<file path="config.mk">
export PLATFORM = asap7
export DESIGN_NAME = memory_arbiter
export DESIGN_NICKNAME = d
export VERILOG_FILES = /design/src/rtl/memory_arbiter.sv
export SDC_FILE = /design/constraint.sdc
export NUM_CORES = 1
export LEC_CHECK = 0
export BUFFER_PORTS_ARGS = -buffer_cell BUFx2_ASAP7_75t_R
export CORE_ASPECT_RATIO = 0.9
export CORE_MARGIN = 2.5
export CORE_UTILIZATION = 50
export CORNER = WC
export DETAILED_ROUTE_END_ITERATION = 12
export PLACE_DENSITY = 0.84
export RECOVER_POWER = 50
export SYNTH_ARGS = -nofsm -noshare
export SYNTH_HDL_FRONTEND = slang
export SYNTH_SLANG_ARGS = --single-unit
</file>
<file path="constraint.sdc">
# times in ps, capacitances in fF
create_clock -name clock -period 384 [get_ports clock]
set_clock_uncertainty 10 [all_clocks]
set_input_delay 115.2 -clock clock [delete_from_list [all_inputs] [get_ports clock]]
set_output_delay 115.2 -clock clock [all_outputs]
set_load 0.5 [all_outputs]
</file>
<file path="src/rtl/memory_arbiter.sv">
// Round-robin arbiter sharing one single-port synchronous memory between NUM_REQ requesters.
// Define MEM_ARB_FIXED_PRIORITY_EN for fixed priority (lowest active index always wins).
//
// state    | meaning
// ---------+---------------------------------------------------------
// S_IDLE   | waiting for a request; arbitrates and latches the winner
// S_ACCESS | memory port driven; access happens on the closing edge
// S_WAIT   | memory read data settles; captured into rdata at the end
// S_DONE   | ack pulse to the winner, rdata valid
module memory_arbiter #(
  parameter int NUM_REQ = 2,
  parameter int ADDR_W  = 3,
  parameter int DATA_W  = 4
) (
  input  logic                      clock,
  input  logic                      reset_n,
  input  logic [NUM_REQ-1:0]        req,
  input  logic [NUM_REQ-1:0]        req_write,
  input  logic [NUM_REQ*ADDR_W-1:0] req_address,
  input  logic [NUM_REQ*DATA_W-1:0] req_data,
  output logic [NUM_REQ-1:0]        ack,
  output logic [DATA_W-1:0]         rdata,
  output logic                      busy,
  output logic                      mem_write,
  output logic [ADDR_W-1:0]         mem_address,
  output logic [DATA_W-1:0]         mem_data_in,
  input  logic [DATA_W-1:0]         mem_data_out
);

  localparam int IDX_W = (NUM_REQ > 1) ? $clog2(NUM_REQ) : 1;

  typedef enum logic [1:0] {S_IDLE, S_ACCESS, S_WAIT, S_DONE} state_t;

  state_t               r_state;
  logic [IDX_W-1:0]     r_winner;
  logic [NUM_REQ-1:0]   r_ack;
  logic [DATA_W-1:0]    r_rdata;
  logic                 r_busy;
  logic                 r_mem_write;
  logic [ADDR_W-1:0]    r_mem_address;
  logic [DATA_W-1:0]    r_mem_data_in;
`ifndef MEM_ARB_FIXED_PRIORITY_EN
  logic [IDX_W-1:0]     r_last;
`endif

  logic                 w_any;
  logic [IDX_W-1:0]     w_winner;
  logic                 w_wr;
  logic [ADDR_W-1:0]    w_addr;
  logic [DATA_W-1:0]    w_data;

  assign w_any = |req;

  always_comb begin : p_pick
`ifndef MEM_ARB_FIXED_PRIORITY_EN
    int   v_idx;
    logic v_hit;
    v_hit = 1'b0;
    v_idx = 0;
`endif
    w_winner = '0;
`ifdef MEM_ARB_FIXED_PRIORITY_EN
    for (int i = NUM_REQ - 1; i >= 0; i--) begin
      if (req[i]) w_winner = IDX_W'(i);
    end
`else
    // search starts just after the last winner and wraps
    for (int i = 1; i <= NUM_REQ; i++) begin
      v_idx = (int'(r_last) + i) % NUM_REQ;
      if (!v_hit && req[IDX_W'(v_idx)]) begin
        v_hit    = 1'b1;
        w_winner = IDX_W'(v_idx);
      end
    end
`endif
  end

  always_comb begin
    w_wr   = 1'b0;
    w_addr = '0;
    w_data = '0;
    for (int i = 0; i < NUM_REQ; i++) begin
      if (IDX_W'(i) == w_winner) begin
        w_wr   = req_write[i];
        w_addr = req_address[i*ADDR_W +: ADDR_W];
        w_data = req_data[i*DATA_W +: DATA_W];
      end
    end
  end

  always_ff @(posedge clock or negedge reset_n) begin
    if (!reset_n) begin
      r_state       <= S_IDLE;
      r_winner      <= '0;
      r_ack         <= '0;
      r_rdata       <= '0;
      r_busy        <= 1'b0;
      r_mem_write   <= 1'b0;
      r_mem_address <= '0;
      r_mem_data_in <= '0;
`ifndef MEM_ARB_FIXED_PRIORITY_EN
      r_last        <= IDX_W'(NUM_REQ - 1);
`endif
    end else begin
      r_ack <= '0;
      case (r_state)
        S_IDLE: begin
          if (w_any) begin
            r_winner      <= w_winner;
            r_mem_write   <= w_wr;
            r_mem_address <= w_addr;
            r_mem_data_in <= w_data;
            r_busy        <= 1'b1;
            r_state       <= S_ACCESS;
          end
        end
        S_ACCESS: begin
          r_mem_write <= 1'b0;
          r_state     <= S_WAIT;
        end
        S_WAIT: begin
          // memory returns post-write data, so writes echo the new value here
          r_rdata         <= mem_data_out;
          r_ack[r_winner] <= 1'b1;
          r_state         <= S_DONE;
        end
        S_DONE: begin
`ifndef MEM_ARB_FIXED_PRIORITY_EN
          r_last  <= r_winner;
`endif
          r_busy  <= 1'b0;
          r_state <= S_IDLE;
        end
        default: r_state <= S_IDLE;
      endcase
    end
  end

  assign ack         = r_ack;
  assign rdata       = r_rdata;
  assign busy        = r_busy;
  assign mem_write   = r_mem_write;
  assign mem_address = r_mem_address;
  assign mem_data_in = r_mem_data_in;

endmodule

</file>
==> impl_metrics.toml <==
[global_routing]
overflow = 0
grt_max_degree = 20
grtUsagem2_pct = 6.22
grt_use_m4_pct = 1.72
gr-usage-all-layers_pct = 3.82
top_usage_layer = "M3"
grt_pass1_wl_um = 505
grt_util_m3_pct = 7.17
grt_pass1_vias = 1084

[setup_path]
path_max_fanout = 2
path_class = "reg -> out"
crit_buf_inv = 2
reg2reg_depth = 3
cp.arrival_ps = 225
required_ps = 259
critPathMaxStageDelay_ps = 109
slowest_stage = "DFFASRHQNx1"
worstSetupEndpointType = "output pin"
cp_top_family = "flip-flops"
reg2reg_from = "r_state[1]"
cp_cell_sequence = "INVx1, BUFx2"
critPathLaunchType = "register"
reg2reg_to = "mem_data_in[0]"
r2r_setup_slack_ps = 45

[clock_network]
cts_buffers = 3
ctsResizeCount = 0
clk_pin_slew_worst_paths_ps = 48
holdBufCountCts = 0
cts_sinks = 19
cts_buffer_depth = 2
cts_max_level = 1
cts_tree = "done"
postCtsSetupBuffers = 0
clk_latency_ps = 67
root_buffer = "BUFx2"

[drt]
drc_errors = 0
m4_length_um = 32
wl_per_cell_um = 1.72
wl_m2_um = 94
wl_m3_um = 153
wl_um = 330
drt_iter0_markers = 18
via_per_inst = 5.66
firstDrtPassIters = 4
final_antenna_net_count = 0
routed-via-count = 1086

[floorplanning]
start_util_pct = 55.3
dieHeight_um = 9.99
rows = 17
ios = 39
die_area_um2 = 105
core_um2 = 25.0
die_w_um = 10.5

[timing]
max_slew_margin_pct = 59.4
max_freq_mhz = 2850
setup_viol = 0
grt_setup_unrepaired = "false"
timing.hold.ws_ps = 45.5
tightest_slew_ps = 130
min_period_over_period_pct = 91.3
finalHoldViolations = 0
fin_crit_ps = 351
finalMaxSlewViolations = 0
fin_setup_tns_ps = 0

[run_status]
outcome = "finished, final reports clean"

[flow_run]
cap_violations = 0

[synth]
synth.area.top_cells = "DFFASRHQNx1 52%, AND3x1 8.9%, AO21x1 8.9%, OA21x2 5.9%, INVx1 5.4%"
syn_inst = 99
synth_seq_cells = 19
synth_area_leader_cell = "DFFASRHQNx1"
ys_seq_area_share_pct = 52.1
synth_top_area_share_pct = 52.1
synth.avg_cell_area_um2 = 0.140
synth_area_um2 = 13.8
yosysWarnings = 1
netlist-cell-type-count = 20

[finish]
synthToLayoutAreaGrowth_pct = 33.1
drive_above_1_share_pct = 40.5
nets = 183
diodes = 0

[power]
p_leak_nw = 158
swShare_pct = 33.5
irDropWorstVdd_v = 0.00643
comb_power_share_pct = 52.3
pwr_density_cell_mw_per_mm2 = 12700
p_sw_mw = 0.0784
finalPower_mw = 0.234
intPower_mw = 0.155
power.share.clock_pct = 9.3
seq_power_share_pct = 38.4

[hold_path]
worstHoldPathType = "in -> async"

[placement]
place_congestion = 0.487
dp_hpwl_um = 282
io_buffers = 38
==> state kept, by name (all words and copies together) (netlist names) <==
name,flops
busy,1
mem_write,1
r_last,1
r_winner,1
mem_address,3
r_state,2
ack,2
mem_data_in,4
rdata,4
==> per-stage QoR <==
stage	instances	util [%]	area (um2)	worst slack [ps]
2_1_floorplan	117	-	14.6	78.2
3_3_place_gp	188	72.5	18.1	42.1
3_5_place_dp	188	72.5	18.1	37.9
4_1_cts	192	73.6	18.4	31.1
5_1_grt	192	73.6	18.4	21.1
6_report	192	73.6	18.4	33.4
==> metal layers <==
layer,vias up,part of all wire (%)
M7,-,0
M6,0,0
M5,0,15
M4,32,9.7
M3,75,46
M2,563,28
M1,416,-
==> cell type report <==
type                    count  area (um2)
multi-input cells          55        5.18
inverters                  18       0.787
clock buffers               4       0.292
well taps                  34       0.991
flip-flops and latches     19        7.20
tie cells                  19       0.831
fillers                   135        6.62
repair buffers             43        3.13
==> cells in the final DEF, fill, tap and decap left out, types with 2 or more instances in the layout <==
cell type and instances:
AO21x1 14, BUFx2 47, OR2x2 7, INVx1 18, NOR2x1 2, NAND2x1 2
OA21x2 8, DFFASRHQNx1 19, AOI21x1 2, TIEHIx1 19, AND3x1 14
==> logic make-up (layout without fill, tap and decap cells) <==
family | after synthesis | after routing | synth area share (%)
buffers and inverters | 24 | 65 | 10.2
AND/OR/NAND/NOR | 27 | 27 | 17.2
flip-flops | 19 | 19 | 52.1
AO/OA/AOI/OAI | 27 | 27 | 19.1
other | 1 | 19 | 0.316
XOR/XNOR | 1 | 1 | 1.16
==> power by group through the flow <==
| stage | clock [mW] | sequential, mW | combinational [mW] |
|---|---|---|---|
| global placement | 0 | 0.0912 | 0.122 |
| floorplan | 0 | 0.0897 | 0.0953 |
| CTS | 0.0217 | 0.0902 | 0.124 |
| global route | 0.0232 | 0.0910 | 0.130 |
| finish | 0.0217 | 0.0898 | 0.122 |
| detailed placement | 0 | 0.0917 | 0.124 |
==> Yosys cell counts, drive strengths merged <==
library cell  number
AO22               1
OR3                1
NOR2               2
AND4               1
NAND2              2
XOR2               1
OR2                7
AOI21              2
BUF                6
OA21               8
INV               18
DFFASRHQN         19
OAI21              1
AND3              14
TIEHI              1
OA211              1
AO21              14
==> how the worst max path moves through the flow <==
stage | start | endpoint | slack, ps | cells past startpoint
CTS | busy | busy | 31 | 2
finish | busy | busy | 33 | 2
floorplan | req[0] | mem_write | 78 | 4
detailed placement | req[0] | mem_address[2] | 38 | 4
global placement | req[0] | mem_data_in[2] | 42 | 4
global route | busy | busy | 21 | 2
Note: power is estimated with default switching activity, not from simulation.
